--- config.mk ---
export PLATFORM = ihp-sg13g2
export DESIGN_NAME = div_arbiter
export DESIGN_NICKNAME = d
export VERILOG_FILES = /design/src/rtl/div_arbiter.sv
export SDC_FILE = /design/constraint.sdc
export NUM_CORES = 1
export LEC_CHECK = 0
export CAP_MARGIN = 5
export CORE_MARGIN = 24
export CORE_UTILIZATION = 35
export DETAILED_ROUTE_END_ITERATION = 16
export DONT_BUFFER_PORTS = 1
export GPL_TIMING_DRIVEN = 0
export HOLD_SLACK_MARGIN = 0.05
export PLACE_DENSITY = 0.5
export SYNTH_ARGS = -nofsm -noshare
export SYNTH_HDL_FRONTEND = slang
export SYNTH_SLANG_ARGS = --single-unit
--- constraint.sdc ---
create_clock -name clk -period 1.6 [get_ports clk]
set_input_delay 0.08 -clock clk [delete_from_list [all_inputs] [get_ports clk]]
set_output_delay 0.08 -clock clk [all_outputs]
set_load 0.05 [all_outputs]
--- src/rtl/div_arbiter.sv ---
// Round-robin arbiter that shares one sequential divider core between NREQ
// requesters. One operation is in flight at a time. Zero divisors are answered
// locally without starting the core, and a watchdog aborts an operation whose
// core never reports done.
module div_arbiter #(
  parameter int NREQ    = 2,
  parameter int W       = 8,
  parameter int TIMEOUT = 255
) (
  input  logic              clk,
  input  logic              reset,
  input  logic [NREQ-1:0]   req_valid,
  input  logic [NREQ*W-1:0] req_a,
  input  logic [NREQ*W-1:0] req_b,
  output logic [NREQ-1:0]   req_ready,
  output logic [NREQ-1:0]   rsp_valid,
  output logic [W-1:0]      rsp_q,
  output logic [W-1:0]      rsp_r,
  output logic              rsp_dz,
  output logic              rsp_to,
  output logic              div_start,
  output logic [W-1:0]      div_a,
  output logic [W-1:0]      div_b,
  input  logic [W-1:0]      div_q,
  input  logic [W-1:0]      div_r,
  input  logic              div_done,
  input  logic              div_busy,
  output logic              arb_busy
);

  localparam int PW = (NREQ > 1) ? $clog2(NREQ) : 1;

  typedef enum logic [1:0] {IDLE, ISSUE, WAIT, RESP} state_t;

  state_t           state;
  logic [PW-1:0]    rr_ptr;
  logic [NREQ-1:0]  owner_oh;
  logic [7:0]       wait_cnt;

  logic             grant_found;
  logic [PW-1:0]    grant_idx;
  logic [NREQ-1:0]  grant_oh;

  // Index base+offs, wrapped into 0..NREQ-1 (offs is always below NREQ).
  function automatic logic [PW-1:0] rr_index(input logic [PW-1:0] base, input int offs);
    int s;
    s = int'(base) + offs;
    if (s >= NREQ) s = s - NREQ;
    return PW'(s);
  endfunction

  // Pick the first valid requester at or after rr_ptr; scanning from the far
  // end lets the nearest hit win.
  always_comb begin
    // NOTE: every always_comb output gets a default first so no latch is inferred.
    grant_found = 1'b0;
    grant_idx   = rr_ptr;
    for (int i = NREQ - 1; i >= 0; i--) begin
      if (req_valid[rr_index(rr_ptr, i)]) begin
        grant_found = 1'b1;
        grant_idx   = rr_index(rr_ptr, i);
      end
    end
    grant_oh = NREQ'(1) << grant_idx;
  end

  // Arbitration FSM with registered outputs; pulse outputs default low each cycle.
  always_ff @(posedge clk or posedge reset) begin
    if (reset) begin
      state     <= IDLE;
      rr_ptr    <= '0;
      owner_oh  <= '0;
      wait_cnt  <= '0;
      req_ready <= '0;
      rsp_valid <= '0;
      rsp_q     <= '0;
      rsp_r     <= '0;
      rsp_dz    <= 1'b0;
      rsp_to    <= 1'b0;
      div_start <= 1'b0;
      div_a     <= '0;
      div_b     <= '0;
      arb_busy  <= 1'b0;
    end else begin
      // NOTE: sequential state uses non-blocking assignments so every branch
      // below sees the values from before this edge.
      req_ready <= '0;
      rsp_valid <= '0;
      div_start <= 1'b0;
      case (state)
        IDLE: begin
          if (grant_found) begin
            req_ready <= grant_oh;
            div_a     <= req_a[grant_idx*W +: W];
            div_b     <= req_b[grant_idx*W +: W];
            owner_oh  <= grant_oh;
            rr_ptr    <= rr_index(grant_idx, 1);
            arb_busy  <= 1'b1;
            state     <= ISSUE;
          end
        end
        ISSUE: begin
          // A zero divisor is answered here; the core never sees a start.
          if (div_b == '0) begin
            rsp_valid <= owner_oh;
            rsp_q     <= '1;
            rsp_r     <= div_a;
            rsp_dz    <= 1'b1;
            rsp_to    <= 1'b0;
            state     <= RESP;
          end else if (!div_busy) begin
            div_start <= 1'b1;
            wait_cnt  <= 8'd1;
            state     <= WAIT;
          end
        end
        WAIT: begin
          if (div_done) begin
            rsp_valid <= owner_oh;
            rsp_q     <= div_q;
            rsp_r     <= div_r;
            rsp_dz    <= 1'b0;
            rsp_to    <= 1'b0;
            state     <= RESP;
          end else if (wait_cnt == 8'(TIMEOUT)) begin
            rsp_valid <= owner_oh;
            rsp_q     <= '0;
            rsp_r     <= '0;
            rsp_dz    <= 1'b0;
            rsp_to    <= 1'b1;
            state     <= RESP;
          end else begin
            wait_cnt <= wait_cnt + 8'd1;
          end
        end
        RESP: begin
          // rsp_valid is high during this cycle; rsp_* keep their values afterwards.
          arb_busy <= 1'b0;
          state    <= IDLE;
        end
        default: begin
          arb_busy <= 1'b0;
          state    <= IDLE;
        end
      endcase
    end
  end

endmodule

--- ihp-sg13g2_excerpts/config.mk ---
# Excerpt of ihp-sg13g2/config.mk
# A value set with ?= is a default, which the design's own settings replace.
export DONT_USE_CELLS += \
sg13g2_lgcp_1 \
sg13g2_sighold \
sg13g2_slgcp_1 \
sg13g2_dfrbp_2
export IO_PLACER_V ?= Metal2
export IO_PLACER_H ?= Metal3
export CORE_MARGIN ?= 17.5
export PLACE_DENSITY ?= 0.65
export MIN_ROUTING_LAYER    ?= Metal2
export MAX_ROUTING_LAYER    ?= Metal5
--- ihp-sg13g2_excerpts/tech.lef ---
# Excerpt of ihp-sg13g2/lef/sg13g2_tech.lef
LAYER Metal1
  TYPE ROUTING ;
  DIRECTION HORIZONTAL ;
  PITCH 0.42 ;
  WIDTH 0.16 ;
END Metal1
LAYER Metal2
  TYPE ROUTING ;
  DIRECTION VERTICAL ;
  PITCH 0.48 ;
  WIDTH 0.20 ;
END Metal2
LAYER Metal3
  TYPE ROUTING ;
  DIRECTION HORIZONTAL ;
  PITCH 0.42 ;
  WIDTH 0.20 ;
END Metal3
LAYER Metal4
  TYPE ROUTING ;
  DIRECTION VERTICAL ;
  PITCH 0.48 ;
  WIDTH 0.20 ;
END Metal4
LAYER Metal5
  TYPE ROUTING ;
  DIRECTION HORIZONTAL ;
  PITCH 0.42 ;
  WIDTH 0.20 ;
END Metal5
# Excerpt of ihp-sg13g2/lef/sg13g2_stdcell.lef
SITE CoreSite
  CLASS CORE ;
  SIZE 0.48 BY 3.78 ;
END CoreSite
--- ihp-sg13g2_excerpts/setRC.tcl ---
# Excerpt of ihp-sg13g2/setRC.tcl
# kohm/um and pF/um, for estimates until the routed wires are extracted.
set_layer_rc -layer Metal2 -resistance 2.53519E-03 -capacitance 1.69121E-04
set_layer_rc -layer Metal3 -resistance 1.54329E-03 -capacitance 1.82832E-04
set_layer_rc -layer Metal4 -resistance 6.31424E-04 -capacitance 1.66454E-04
set_layer_rc -layer Metal5 -resistance 6.84051E-04 -capacitance 8.57431E-05
set_wire_rc -signal -resistance 2.07259E-03 -capacitance 1.73072E-04
set_wire_rc -clock -resistance 2.48603E-03 -capacitance 1.44812E-04
--- ihp-sg13g2_excerpts/cells.lib ---
/* Excerpt of the cell library that the flow read, with its values unchanged. It holds, for a
   selection of cell families, the type with the most instances after synthesis of the first run.
   Some cells of the worst setup path after layout of the first run are included. Delay tables are
   given for some arcs of that path, cut to the rows and columns near its slews and loads. Further
   tables are examples, with their first few index points only. Other cells, attributes and tables
   are omitted. */
/* ihp-sg13g2/lib/sg13g2_stdcell_typ_1p20V_25C.lib */
library (sg13g2_stdcell_typ_1p20V_25C) {
  delay_model : table_lookup;
  capacitive_load_unit (1,pf);
  leakage_power_unit : "1pW";
  time_unit : "1ns";
  voltage_unit : "1V";
  nom_temperature : 25;
  nom_voltage : 1.2;
  operating_conditions (sg13g2_stdcell_typ_1p20V_25C) {
    process : 1;
    temperature : 25;
    voltage : 1.2;
  }
  lu_table_template (TIMING_DELAY_7x7ds1) {
    variable_1 : input_net_transition;
    variable_2 : total_output_net_capacitance;
  }
  power_lut_template (passive_POWER_7x1ds1) {
    variable_1 : input_transition_time;
  }
  cell (sg13g2_and4_1) {
    area : 14.5152;
    pin (X) {
      direction : "output";
      function : "(A*B*C*D)";
      max_capacitance : 0.3;
      timing () {
        related_pin : "B";
        timing_sense : positive_unate;
        timing_type : combinational;
        cell_rise (TIMING_DELAY_7x7ds1) {
          index_1 ("0.0186, 0.0966, 0.174");
          index_2 ("0.001, 0.0234");
          values ( \
            "0.127583, 0.210797", \
            "0.157046, 0.240545", \
            "0.18056, 0.26552" \
          );
        }
      }
    }
    pin (A) {
      direction : "input";
      capacitance : 0.00236977;
    }
    pin (B) {
      direction : "input";
      capacitance : 0.00249579;
    }
    pin (C) {
      direction : "input";
      capacitance : 0.00249119;
    }
    pin (D) {
      direction : "input";
      capacitance : 0.00249915;
    }
  }
  cell (sg13g2_buf_16) {
    area : 45.36;
    pin (X) {
      direction : "output";
      function : "A";
      max_capacitance : 4.8;
      timing () {
        related_pin : "A";
        timing_sense : positive_unate;
        timing_type : combinational;
        cell_rise (TIMING_DELAY_7x7ds1) {
          index_1 ("0.0186, 0.0966");
          index_2 ("0.001, 0.3744");
          values ( \
            "0.0559696, 0.129942", \
            "0.09361, 0.168776" \
          );
        }
      }
    }
    pin (A) {
      direction : "input";
      capacitance : 0.0170499;
    }
  }
  cell (sg13g2_dfrbpq_1) {
    area : 48.9888;
    cell_leakage_power : 510.516;
    pin (Q) {
      direction : "output";
      function : "IQ";
      max_capacitance : 0.3;
    }
    pin (CLK) {
      direction : "input";
      capacitance : 0.00276968;
      internal_power () {
        rise_power (passive_POWER_7x1ds1) {
          index_1 ("0.0186, 0.0966");
          values ( \
            "0.0110468, 0.0106605" \
          );
        }
      }
    }
    pin (D) {
      direction : "input";
      capacitance : 0.00141962;
    }
    pin (RESET_B) {
      direction : "input";
      capacitance : 0.00508666;
    }
    ff (IQ,IQN) {
      clear : "RESET_B'";
      clocked_on : "CLK";
      next_state : "D";
    }
  }
  cell (sg13g2_dfrbpq_2) {
    area : 50.8032;
    pin (Q) {
      direction : "output";
      function : "IQ";
      max_capacitance : 0.6;
      timing () {
        related_pin : "CLK";
        timing_sense : non_unate;
        timing_type : rising_edge;
        cell_rise (TIMING_DELAY_7x7ds1) {
          index_1 ("0.0186, 0.0966");
          index_2 ("0.001, 0.0468, 0.078");
          values ( \
            "0.167479, 0.239245, 0.282804", \
            "0.205028, 0.276785, 0.320311" \
          );
        }
      }
    }
    pin (CLK) {
      direction : "input";
      capacitance : 0.00277906;
    }
    pin (D) {
      direction : "input";
      capacitance : 0.00142328;
    }
    pin (RESET_B) {
      direction : "input";
      capacitance : 0.00513072;
    }
    ff (IQ,IQN) {
      clear : "RESET_B'";
      clocked_on : "CLK";
      next_state : "D";
    }
  }
  cell (sg13g2_inv_1) {
    area : 5.4432;
    cell_leakage_power : 63.0032;
    pin (Y) {
      direction : "output";
      function : "!(A)";
      max_capacitance : 0.3;
    }
    pin (A) {
      direction : "input";
      capacitance : 0.00286745;
    }
  }
  cell (sg13g2_mux2_1) {
    area : 18.144;
    cell_leakage_power : 246.339;
    pin (X) {
      direction : "output";
      function : "(!S*A0)+(S*A1)";
      max_capacitance : 0.3;
    }
    pin (A0) {
      direction : "input";
      capacitance : 0.00278055;
    }
    pin (A1) {
      direction : "input";
      capacitance : 0.00288461;
    }
    pin (S) {
      direction : "input";
      capacitance : 0.00505031;
    }
  }
  cell (sg13g2_nand3_1) {
    area : 9.072;
    cell_leakage_power : 87.1848;
    pin (Y) {
      direction : "output";
      function : "!(A*B*C)";
      max_capacitance : 0.3;
    }
    pin (A) {
      direction : "input";
      capacitance : 0.00287977;
    }
    pin (B) {
      direction : "input";
      capacitance : 0.00300949;
    }
    pin (C) {
      direction : "input";
      capacitance : 0.00297917;
    }
  }
  cell (sg13g2_nand4_1) {
    area : 10.8864;
    pin (Y) {
      direction : "output";
      function : "!(A*B*C*D)";
      max_capacitance : 0.3;
      timing () {
        related_pin : "A";
        timing_sense : negative_unate;
        timing_type : combinational;
        cell_fall (TIMING_DELAY_7x7ds1) {
          index_1 ("0.0186, 0.0966, 0.174");
          index_2 ("0.001, 0.0234");
          values ( \
            "0.0571422, 0.23621", \
            "0.0832838, 0.269501", \
            "0.101703, 0.302745" \
          );
        }
      }
    }
    pin (A) {
      direction : "input";
      capacitance : 0.00287103;
    }
    pin (B) {
      direction : "input";
      capacitance : 0.00301034;
    }
    pin (C) {
      direction : "input";
      capacitance : 0.00302907;
    }
    pin (D) {
      direction : "input";
      capacitance : 0.00299934;
    }
  }
  cell (sg13g2_o21ai_1) {
    area : 9.072;
    cell_leakage_power : 126.64;
    pin (Y) {
      direction : "output";
      function : "!((A1+A2)*B1)";
      max_capacitance : 0.3;
    }
    pin (A1) {
      direction : "input";
      capacitance : 0.00337155;
    }
    pin (A2) {
      direction : "input";
      capacitance : 0.0033406;
    }
    pin (B1) {
      direction : "input";
      capacitance : 0.00320963;
    }
  }
}
* Yosys cells after proc, flatten, opt, wreduce, memory -nomap -nowiden
Cells that the tools add are included.
** Word-level totals
- Register bits after elaboration :: 53
- Bits in latches :: 0
- Bits in writable memories :: 0
- Bits in read-only memories :: 0
- Input bits :: 54
- Output and inout bits :: 40
- Logic and storage cells :: 97
- Memories :: 0
** Operators by class
- $add $sub $neg :: 6
- $mul :: 0
- Div/mod/pow operators :: 0
- Magnitude comparators :: 5
- Equal/unequal tests :: 12
- Shift operators :: 3
- Muxes and demuxes :: 48
- Bitwise logic cells :: 0
- Reduce and logical (&&, ||, !) cells :: 9
** Operators by type and width (count)
- 8-bit two-way mux :: 9
- 8-bit case mux with 2 select lines :: 3
- 16-bit by 5-bit variable part select with 8-bit output :: 2
- 1-bit two-way mux :: 21
- 2-bit two-way mux :: 10
- 2-bit inequality test (second input constant) :: 6
- 8-bit by 1-bit adder with 8-bit output (second input constant) :: 1
- 8-bit == test (second input constant) :: 1
- 8-bit zero test :: 1
- 2-bit case mux with 4 select lines :: 1
- 3-bit inequality test (second input constant) :: 2
- 1-bit case mux with 2 select lines :: 3
- 3-bit AND reduction :: 2
- 5-bit AND reduction :: 1
- 1-bit by 1-bit adder with 2-bit output (second input constant) :: 2
- 2-bit == test (second input constant) :: 2
- 2-bit greater-or-equal comparator (second input constant) :: 2
- 1-bit by 2-bit < comparator with 1-bit output (second input constant) :: 2
- 2-bit case mux with 2 select lines :: 1
- 2-bit AND reduction :: 2
- 2-bit nonzero test :: 2
- 1-bit subtractor (second input constant) :: 3
- 2-bit by 1-bit == test with 1-bit output (second input constant) :: 1
- 1-bit by 2-bit greater-or-equal comparator with 1-bit output (second input constant) :: 1
- 2 further kinds :: 2

* Logic depth before layout (Yosys ltp)
Gate-level depths: netlist of the first run.
- Word-level depth :: 10
- Depth in mapped cells :: 7
- Gate-level depth less buffers :: 4

* Worst setup path before layout of the first run
No wires, ideal clock.
- Path kind :: register -> register
- Start :: register div_b[7]
- End :: register rsp_q[0]
- Library setup time :: 0.123 ns
- Arrival time :: 1.037 ns
- Data required time :: 1.477 ns
- Setup slack :: 0.440 ns
- Stages on the path, launching flop included :: 7
- Clock period less this slack :: 1.160 ns
- Cells stage by stage :: dfrbpq_1 > nor4_2 > nand3_1 > nand3_1 > buf_8 > buf_16 > mux2_1
** On the way
- Cells in the longest elaborated chain, start to end :: 3
** RTL lines
- from (decl) :: line 23 : output logic [W-1:0] div_b,
- from (signal assigned) :: line 95 : div_b <= req_b[grant_idx*W +: W];
- 8-bit zero test :: line 104 : if (div_b == '0) begin
- 2-bit inequality test (no line)
- 3-bit AND reduction (no line)
- to (signal assigned) :: line 120 : rsp_q <= div_q;
- to (decl) :: line 17 : output logic [W-1:0] rsp_q,
Every way passes these cells.
A chain may end at the register's enable or synchronous reset.

* Final worst setup path of the first run
- Start :: register wait_cnt[0]
- End :: register rsp_q[0]
** On the way
- Cells in the longest elaborated chain, start to end :: 3
** RTL lines
- from (decl) :: line 38 : logic [7:0] wait_cnt;
- from (signal assigned) :: line 133 : wait_cnt <= wait_cnt + 8'd1;
- 8-bit == test :: line 125 : end else if (wait_cnt == 8'(TIMEOUT)) begin
- 3-bit inequality test (no line)
- 3-bit AND reduction (no line)
Every way passes these cells.

* Cells and area after synthesis of the first run, for the excerpt's cell types
** Cells by type
- dfrbpq_1 :: count 52, total area 2547.4 µm²
- mux2_1 :: count 48, total area 870.9 µm²
- inv_1 :: count 18, total area 98.0 µm²
- nand3_1 :: count 16, total area 145.2 µm²
- o21ai_1 :: count 13, total area 117.9 µm²
- and4_1 :: count 3, total area 43.5 µm²
- nand4_1 :: count 2, total area 21.8 µm²
- buf_16 :: count 1, total area 45.4 µm²
- other types (22) :: count 86, total area 919.9 µm²
- total :: count 239, total area 4809.9 µm²

* Cell delays on the worst setup path of the routed design of the first run
With extracted wires. A load is pins plus wire; the timer also models wire resistance, so a delay can differ from the table's value at that load.
** Launch
- Path kind :: register -> register
- Clock arrival at the launching flip-flop :: 0.2328 ns
** Arc by arc
- dfrbpq_2 :: pins CLK -> Q, transitions rise -> rise, wire delay to the input 0.0000 ns, input transition 0.0526 ns, output load 0.0212 pF, arc delay 0.2154 ns
- and4_1 :: pins B -> X, transitions rise -> rise, wire delay to the input 0.0003 ns, input transition 0.0552 ns, output load 0.0103 pF, arc delay 0.1760 ns
- buf_8 :: pins A -> X, transitions rise -> rise, wire delay to the input 0.0001 ns, input transition 0.0649 ns, output load 0.0090 pF, arc delay 0.0815 ns
- buf_2 :: pins A -> X, transitions rise -> rise, wire delay to the input 0.0001 ns, input transition 0.0204 ns, output load 0.0365 pF, arc delay 0.1109 ns
- nand4_1 :: pins A -> Y, transitions rise -> fall, wire delay to the input 0.0003 ns, input transition 0.0831 ns, output load 0.0084 pF, arc delay 0.1402 ns
- nand3_1 :: pins A -> Y, transitions fall -> rise, wire delay to the input 0.0000 ns, input transition 0.1303 ns, output load 0.0100 pF, arc delay 0.0915 ns
- buf_8 :: pins A -> X, transitions rise -> rise, wire delay to the input 0.0001 ns, input transition 0.0715 ns, output load 0.0149 pF, arc delay 0.0870 ns
- buf_8 :: pins A -> X, transitions rise -> rise, wire delay to the input 0.0001 ns, input transition 0.0233 ns, output load 0.0679 pF, arc delay 0.0834 ns
- buf_16 :: pins A -> X, transitions rise -> rise, wire delay to the input 0.0018 ns, input transition 0.0457 ns, output load 0.0187 pF, arc delay 0.0726 ns
- buf_4 :: pins A -> X, transitions rise -> rise, wire delay to the input 0.0002 ns, input transition 0.0199 ns, output load 0.0620 pF, arc delay 0.1206 ns
- mux2_1 :: pins S -> X, transitions rise -> fall, wire delay to the input 0.0003 ns, input transition 0.0762 ns, output load 0.0032 pF, arc delay 0.1696 ns
** At the end point
- Arrival time :: 1.5849 ns
- Data required time :: 1.7148 ns
- Setup slack :: 0.1299 ns

==> results.yml, run 1 <==
cells_and_area:
  final_layout_size_suffix_gt1_share_pct: 12.8
  final_common_cell: "mux2_1"
  fillers: 790
  utilization_pct: 42.5
  stdcell_count: 305
  fin_nets: 357
  regArea_um2: 2570
  multi_input_area_um2: 1990
  most-common-layout-cells: "mux2_1 (48), dfrbpq_1 (42), buf_1 (27), dlygate4sd3_1 (27), inv_1 (22)"
  diodes: 0
  syn2layout_area_growth_pct: 17.4
  final_cell_area_um2: 5650
hold_path:
  min_path_type: "input port to flip-flop"
  whs_path_depth: 3
synth:
  yosysWarnings: 1
  postSynthAreaPerCell_um2: 20.1
  ys_ff_latch: 52
  ys.flop_type: "dfrbpq_1"
  mappedNetlistArea_um2: 4810
  syn-instance-count: 239
  ys_types: 30
  syn_nets: 293
  synth-seq-area-share_pct: 53.0
timing:
  slew_violations: 0
  min_period_ns: 1.47
  drv_fanout: 0
  rsz0062_at_grt: "false"
  final_hold_viol_count: 0
  setup_tns_ns: 0
  fin_hold_ws_ns: 0.0671
  slew_headroom_pct: 86.6
  timing.final.crit_share_pct: 91.9
  timing.fmax_ghz: 0.680
  fin_ws_ns: 0.130
  clock_skew_ns: 0.00626
  worst_pin_slew_ns: 0.335
  finalSetupViolCount: 0
global_routing:
  grt_max_degree: 9
  grt_pass1_wl_mm: 15.9
  grt_overflow_total: 0
  track_usage_pct: 5.43
  grt_pass1_vias: 2104
  antenna_found_initial: 0
critical_path:
  cp_common_cell: "buf_8"
  r2r_slack_ns: 0.13
  worstSetupPathType: "flip-flop to flip-flop"
  max_stage_delay_ns: 0.22
  arrival_ns: 1.58
  rr_worst_depth: 10
  crit_chain: "and4_1, buf_8, buf_2, nand4_1, nand3_1, buf_8, buf_8, buf_16, buf_4, mux2_1"
  cp_max_fo: 8
  slowest_stage: "dfrbpq_2"
  start_kind: "flip-flop"
  critPathRequiredTime_ns: 1.71
  worstSetupEndpointType: "flip-flop"
cts:
  htreeDepth: 3
  cts_buffers: 9
  cts.path.max_buffers: 2
  clkSinkCount: 52
  cts_root_buffer: "buf_4"
  cts_tree: "built"
  insertion_delay_ns: 0.23
  clk_pin_slew_worst_paths_ns: 0.05
power_and_ir_drop:
  power_mw: 5.13
  clkPwrFrac_pct: 9.8
  p_int_mw: 3.39
  swShare_pct: 33.9
  p_sw_mw: 1.74
  power_density_nw_per_um2: 909
  power_frac_comb_pct: 22.8
  share_seq_of_total_power_pct: 67.4
  power.leakage_nw: 514
  ir_drop_uv: 7230
die:
  die_y_um: 165
  start_util_pct: 36.2
  ios: 94
  die-area_um2: 27300
  coreArea_um2: 13300
  tapCellCount: 0
  rows: 30
  die_w_um: 165
place:
  pre_cts_ws_ns: -0.404
  numPortBuffers: 0
  place_area_um2: 4960
  dp.cells: 260
  routabilityCongestion: 0.522
  dp_hpwl_mm: 8.51
drt:
  vias: 1911
  antenna_left: 0
  drc_errors: 0
  drt_iter0_drc: 117
  drt_pre_antenna_iters: 4
  drt-total-wl_mm: 10.9
  via_per_inst: 6.27
  avgRoutedWirePerCell_um: 35.7
run_status:
  status: "finished clean"
job:
  maxCapViolCount: 0
[per-layer routing]
layer	GRT usage, %	routed length, um
Metal5	0	0
Metal2	13.0	5650
Metal4	0	89
Metal3	9.16	5140
[synth_stat cells (3+ instances only)]
library cell	n	area, um2
or3_1	4	50.8
buf_2	4	36.3
and3_1	4	50.8
a221oi_1	7	102
and4_1	3	43.5
nor2b_1	5	45.4
and2_1	4	36.3
a21oi_1	6	54.4
inv_1	18	98.0
nand2b_1	8	72.6
dfrbpq_1	52	2550
nand2_1	3	21.8
a21o_1	9	114
nand3_1	16	145
o21ai_1	13	118
nor4_1	3	32.7
nor2_1	10	72.6
buf_1	7	50.8
mux2_1	48	871
[final cells by class]
type,instances,share of cell area (%)
inverters,18,1.74
clock buffers,9,2.31
flip-flops and latches,52,45.4
multi-input cells,155,35.3
plain buffers,14,3.18
repair buffers,53,11.7
clock inverters,4,0.386
[worst paths after layout]
path,from,end
max,wait_cnt[0],rsp_q[0]
min in group asynchronous,reset,wait_cnt[4]
max in group asynchronous,reset,div_b[2]
min reg2reg,owner_oh[1],rsp_valid[1]
min,div_r[4],rsp_r[4]
max reg2reg,wait_cnt[0],rsp_q[0]
[flip-flops by register name, indices dropped and copies added, names as in the netlist]
name,count
wait_cnt,8
div_a,8
state,2
rsp_q,8
owner_oh,2
rsp_dz,1
arb_busy,1
rsp_to,1
div_start,1
rsp_r,8
rsp_valid,2
req_ready,2
div_b,8
[critical path: cells and delay by family, from the launching register on]
kind,cells,cell delay (ns)
mux,1,0.17
simple gates,3,0.41
flops,1,0.22
buf+inv,6,0.55
[kinds of logic after synthesis]
| group | share of synthesized area, % |
|---|---|
| muxes | 18.1 |
| DFF | 53.0 |
| and+or+nand+nor | 14.6 |
| AOI/OAI and AO/OA | 8.60 |
| buffers and inverters | 5.77 |
[power groups by stage]
stage,clock network [mW],registers [mW],logic [mW]
2_1_floorplan,0,3.34,0.859
3_3_place_gp,0,3.50,0.989
3_5_place_dp,0,3.50,1.05
4_1_cts,0.528,3.49,1.12
5_1_grt,0.581,3.54,1.29
6_report,0.501,3.46,1.17
[timing repair]
item,4_1_cts,5_1_grt
hold buffers,15,12
hold endpoints to repair,11,8
setup buffers,2,3
setup endpoints to repair,17,9
pin swaps,2,4
resized for setup,12,7
Note: power is estimated with default switching activity, not from simulation.
==> inputs of run 2 (changes only) <==
- ABC_AREA: not set -> 1
- CTS_CLUSTER_SIZE: not set -> 5
- PLACE_DENSITY: 0.5 -> 0.51
==> results.yml, run 2 <==
run_status:
  status: "finished clean"
synth:
  syn_nets: 323
  netlist_top_cells_count: "dfrbpq_1 (52), nand2_1 (40), inv_1 (36), a21oi_1 (29), a22oi_1 (24)"
  synth.area.top_cells: "dfrbpq_1 (57%), nand2_1 (6.5%), a21oi_1 (5.9%), a22oi_1 (5.8%), inv_1 (4.4%)"
  yosysWarnings: 1
  syn-instance-count: 269
  yosysMostFrequentCell: "dfrbpq_1"
  ys.flop_type: "dfrbpq_1"
  mappedNetlistArea_um2: 4460
  ys_types: 23
  synthDominantCellAreaShare_pct: 57.1
  postSynthAreaPerCell_um2: 16.6
  ys_ff_latch: 52
  synth_top_area_cell: "dfrbpq_1"
  synth-seq-area-share_pct: 57.1
timing:
  slew_headroom_pct: 87.4
  slew_violations: 0
  min_period_ns: 1.48
  clock_skew_ns: 0.00663
  setup_tns_ns: 0
  final_hold_viol_count: 0
  worst_pin_slew_ns: 0.317
  fin_ws_ns: 0.121
  finalSetupViolCount: 0
  drv_fanout: 0
  timing.fmax_ghz: 0.676
  timing.final.crit_share_pct: 92.5
  rsz0062_at_grt: "false"
critical_path:
  critPathRequiredTime_ns: 1.72
  start_kind: "flip-flop"
  cp_max_fo: 8
  worstSetupEndpointType: "flip-flop"
  worstSetupPathType: "flip-flop to flip-flop"
  arrival_ns: 1.60
drt:
  via_per_inst: 6.06
  drt_pre_antenna_iters: 4
  drt_iter0_drc: 119
  avgRoutedWirePerCell_um: 32.5
  drt-total-wl_mm: 11.7
  drc_errors: 0
  antenna_left: 0
  vias: 2189
cells_and_area:
  most-common-layout-cells: "dlygate4sd3_1 (54), dfrbpq_1 (51), nand2_1 (40)"
  syn2layout_area_growth_pct: 28.3
  final_layout_size_suffix_gt1_share_pct: 13.3
  stdcell_count: 361
  regArea_um2: 2550
  final_common_cell: "dlygate4sd3_1"
  final_cell_area_um2: 5730
  diodes: 0
  fillers: 724
  fin_nets: 413
  multi_input_area_um2: 1610
cts:
  insertion_delay_ns: 0.24
  clk_pin_slew_worst_paths_ns: 0.05
  cts.path.max_buffers: 2
  htreeDepth: 3
  clkSinkCount: 52
  cts_tree: "built"
  cts_buffers: 9
  cts_root_buffer: "buf_4"
die:
  rows: 29
  start_util_pct: 36.1
  die-area_um2: 25900
  tapCellCount: 0
  die_w_um: 161
  die_y_um: 161
  ios: 94
  coreArea_um2: 12400
global_routing:
  antenna_found_initial: 0
  grt_overflow_total: 0
  grt_pass1_vias: 2353
  grt_max_degree: 9
  track_usage_pct: 6.29
  grt_pass1_wl_mm: 17.6
job:
  maxCapViolCount: 0
place:
  dp.cells: 290
  place_area_um2: 4620
  numPortBuffers: 0
  dp_hpwl_mm: 8.60
  pre_cts_ws_ns: -0.242
  routabilityCongestion: 0.566
power_and_ir_drop:
  ir_drop_uv: 9070
  power_mw: 5.02
  power.leakage_nw: 453
  power_density_nw_per_um2: 876
hold_path:
  min_path_type: "input port to flip-flop"
-- run 2: per-stage QoR --
stage	hold slack, ns	utilization [%]
after floorplan	0.139	-
after global placement	0.163	36.1
after detailed placement	0.156	37.3
after CTS	0.0642	45.8
after global routing	0.0829	46.3
final	0.0896	46.3
-- run 2: metal layers --
metal	vias to the layer above	wire length [um]	global-route usage, %
Metal2	1008	5900	15.0
Metal4	0	361	0.208
Metal5	-	0	0
Metal3	58	5490	10.5
Metal1	1123	-	-
-- run 2: worst max-delay path, cell delays in order (launching register included) --
cell and delay (ns):
dfrbpq_1 0.21, inv_1 0.05, nor2_2 0.10, inv_2 0.05, buf_2 0.13, buf_1 0.12
buf_1 0.16, a21oi_1 0.09, dlygate4sd3_1 0.40, a21oi_2 0.05
-- run 2: logic make-up after synthesis --
| family | synth area share, % |
|---|---|
| and+or+nand+nor | 17.6 |
| AOI/OAI and AO/OA | 17.7 |
| DFF | 57.1 |
| buffers and inverters | 7.28 |
| xor gates and xnor gates | 0.325 |
-- run 2: timing repair --
item / CTS / global route
setup buffers: 3 / 1
pin swaps: 1 / 1
hold buffers: 52 / 2
hold endpoints to repair: 37 / 1
resized for setup: 6 / 6
endpoints found under the setup margin: 24 / 39
-- run 2: path summary, 6_finish.rpt --
kind / slack [ns] / start / end / cells past startpoint
worst max-delay path: 0.12 / state[1] / rsp_q[2] / 9
worst min-delay path: 0.09 / req_valid[1] / arb_busy / 3
worst max register to register: 0.12 / state[1] / rsp_q[2] / 9
worst min register to register: 0.29 / wait_cnt[3] / wait_cnt[3] / 2
max in group asynchronous: 0.88 / reset / rsp_q[2] / 4
min in group asynchronous: 0.18 / reset / div_b[2] / 2
-- run 2: cell type report --
| type | instances | share of cell area (%) |
|---|---|---|
| Buffer | 9 | 2.00 |
| Clock buffer | 9 | 2.28 |
| Clock inverter | 4 | 0.380 |
| Inverter | 38 | 3.71 |
| Multi-Input combinational cell | 170 | 28.1 |
| Sequential cell | 52 | 44.5 |
| Timing Repair Buffer | 79 | 19.0 |
-- run 2: report_power, final --
part / switching (mW) / total [mW] / internal, mW
Clock: 0.292 / 0.508 / 0.215
Sequential: 0.916 / 3.33 / 2.42
Combinational: 0.678 / 1.18 / 0.500
Total: 1.89 / 5.02 / 3.13
==> inputs of run 3 (changes only) <==
- GPL_TIMING_DRIVEN: 0 -> not set
==> results.yml, run 3 (synthesis gave the netlist of run 2 again) <==
run_status:
  status: "finished clean"
critical_path:
  r2r_start: "owner_oh[0]"
  critPathRequiredTime_ns: 1.72
  startpoint: "owner_oh[0]"
  critPathTopFamily: "buffers and inverters"
  path_buf_inv: 4
  max_stage_delay_ns: 0.39
  crit_chain: "inv_1, o21ai_1, nand2_2, buf_1, buf_2, a21oi_1, a22oi_1, dlygate4sd3_1"
  start_kind: "flip-flop"
  slowest_stage: "dlygate4sd3_1"
  worstSetupPathType: "flip-flop to flip-flop"
  worstSetupEndpointType: "flip-flop"
  arrival_ns: 1.59
  cp_max_fo: 8
timing:
  timing.final.crit_share_pct: 92.0
  final_hold_viol_count: 0
  slew_violations: 0
  timing.fmax_ghz: 0.679
  clock_skew_ns: 0.00439
  drv_fanout: 0
  slew_headroom_pct: 88.0
  min_period_ns: 1.47
  finalSetupViolCount: 0
  worst_pin_slew_ns: 0.300
  setup_tns_ns: 0
  fin_ws_ns: 0.127
cells_and_area:
  utilization_pct: 46.5
  fillers: 732
  most-common-layout-cells: "dfrbpq_1 (52), dlygate4sd3_1 (52), inv_1 (39), nand2_1 (39), buf_1 (38)"
  fin_nets: 423
  diodes: 0
  stdcell_count: 371
  final_layout_size_suffix_gt1_share_pct: 11.9
  syn2layout_area_growth_pct: 28.8
cts:
  clkSinkCount: 52
  htreeDepth: 3
  insertion_delay_ns: 0.24
  clk_pin_slew_worst_paths_ns: 0.05
  cts_root_buffer: "buf_4"
  cts_buffers: 9
  cts_tree: "built"
  cts.path.max_buffers: 2
drt:
  drt_iter0_drc: 106
  drt-total-wl_mm: 10.8
  avgRoutedWirePerCell_um: 29.0
  drt_pre_antenna_iters: 4
  vias: 2177
  via_per_inst: 5.87
  antenna_left: 0
  drc_errors: 0
global_routing:
  antenna_found_initial: 0
  grt_overflow_total: 0
  grt_pass1_vias: 2334
  track_usage_pct: 5.72
  grt_max_degree: 9
  grt_pass1_wl_mm: 16.2
die:
  tapCellCount: 0
  start_util_pct: 36.1
  coreArea_um2: 12400
  rows: 29
  ios: 94
  die-area_um2: 25900
  die_w_um: 161
  die_y_um: 161
power_and_ir_drop:
  power_density_nw_per_um2: 917
  power.leakage_nw: 451
  p_int_mw: 3.38
  power_frac_comb_pct: 30.6
  share_seq_of_total_power_pct: 59.9
  clkPwrFrac_pct: 9.5
  p_sw_mw: 1.89
  power_mw: 5.27
  ir_drop_uv: 6810
  swShare_pct: 35.9
place:
  dp.cells: 302
  dp_hpwl_mm: 7.96
  pre_cts_ws_ns: 0.00128
  numPortBuffers: 0
  routabilityCongestion: 0.558
hold_path:
  min_path_type: "input port to flip-flop"
  hold_start: "req_valid[1]"
job:
  maxCapViolCount: 0
## run 3: worst min-delay path, cell delays in order
cell     delay (ns)
inv_1          0.03
o21ai_1        0.13
nor2_1         0.05
## run 3: routing by layer
metal	share of wire [%]	wire length [um]	GRT usage [%]	vias up
Metal3	49	5230	9.67	36
Metal2	50	5370	13.6	997
Metal1	-	-	-	1144
Metal4	1.6	168	0	0
Metal5	0	0	0	-
## run 3: cell type report
class                   instances  area (um2)  area share [%]
clock buffers                   9         131            2.27
clock inverters                 4        21.8           0.379
inverters                      38         212            3.69
multi-input cells             170        1610            28.0
flip-flops and latches         52        2550            44.3
repair buffers                 98        1230            21.3
## run 3: path summary, 6_finish.rpt
check / endpoint / slack, ns / depth (start not counted)
max: div_b[1] / 0.13 / 8
min: req_ready[0] / 0.09 / 3
max reg2reg: div_b[1] / 0.13 / 8
min reg2reg: wait_cnt[3] / 0.29 / 2
max in group asynchronous: rsp_q[7] / 0.99 / 3
min in group asynchronous: div_b[3] / 0.13 / 1
## run 3: power groups by stage
stage	Combinational (mW)	Clock [mW]	Sequential, mW
2_1_floorplan	0.771	0	3.25
3_3_place_gp	1.21	0	3.20
3_5_place_dp	1.22	0	3.20
4_1_cts	1.57	0.521	3.18
5_1_grt	1.78	0.568	3.22
6_report	1.61	0.499	3.16
## run 3: repair_timing
item / in CTS / in global routing
hold buffers: 51 / 1
pin swaps: 0 / 1
setup buffers: 1 / 3
resized for setup: 0 / 6
setup endpoints to repair: 4 / 21
endpoints found under the hold margin: 38 / 1
## run 3: through the flow
| step | cell area, um2 | hold slack (ns) |
|---|---|---|
| floorplan | 4460 | 0.139 |
| global placement | 4680 | 0.163 |
| detailed placement | 4690 | 0.162 |
| CTS | 5680 | 0.0502 |
| global route | 5750 | 0.0996 |
| finish | 5750 | 0.0876 |
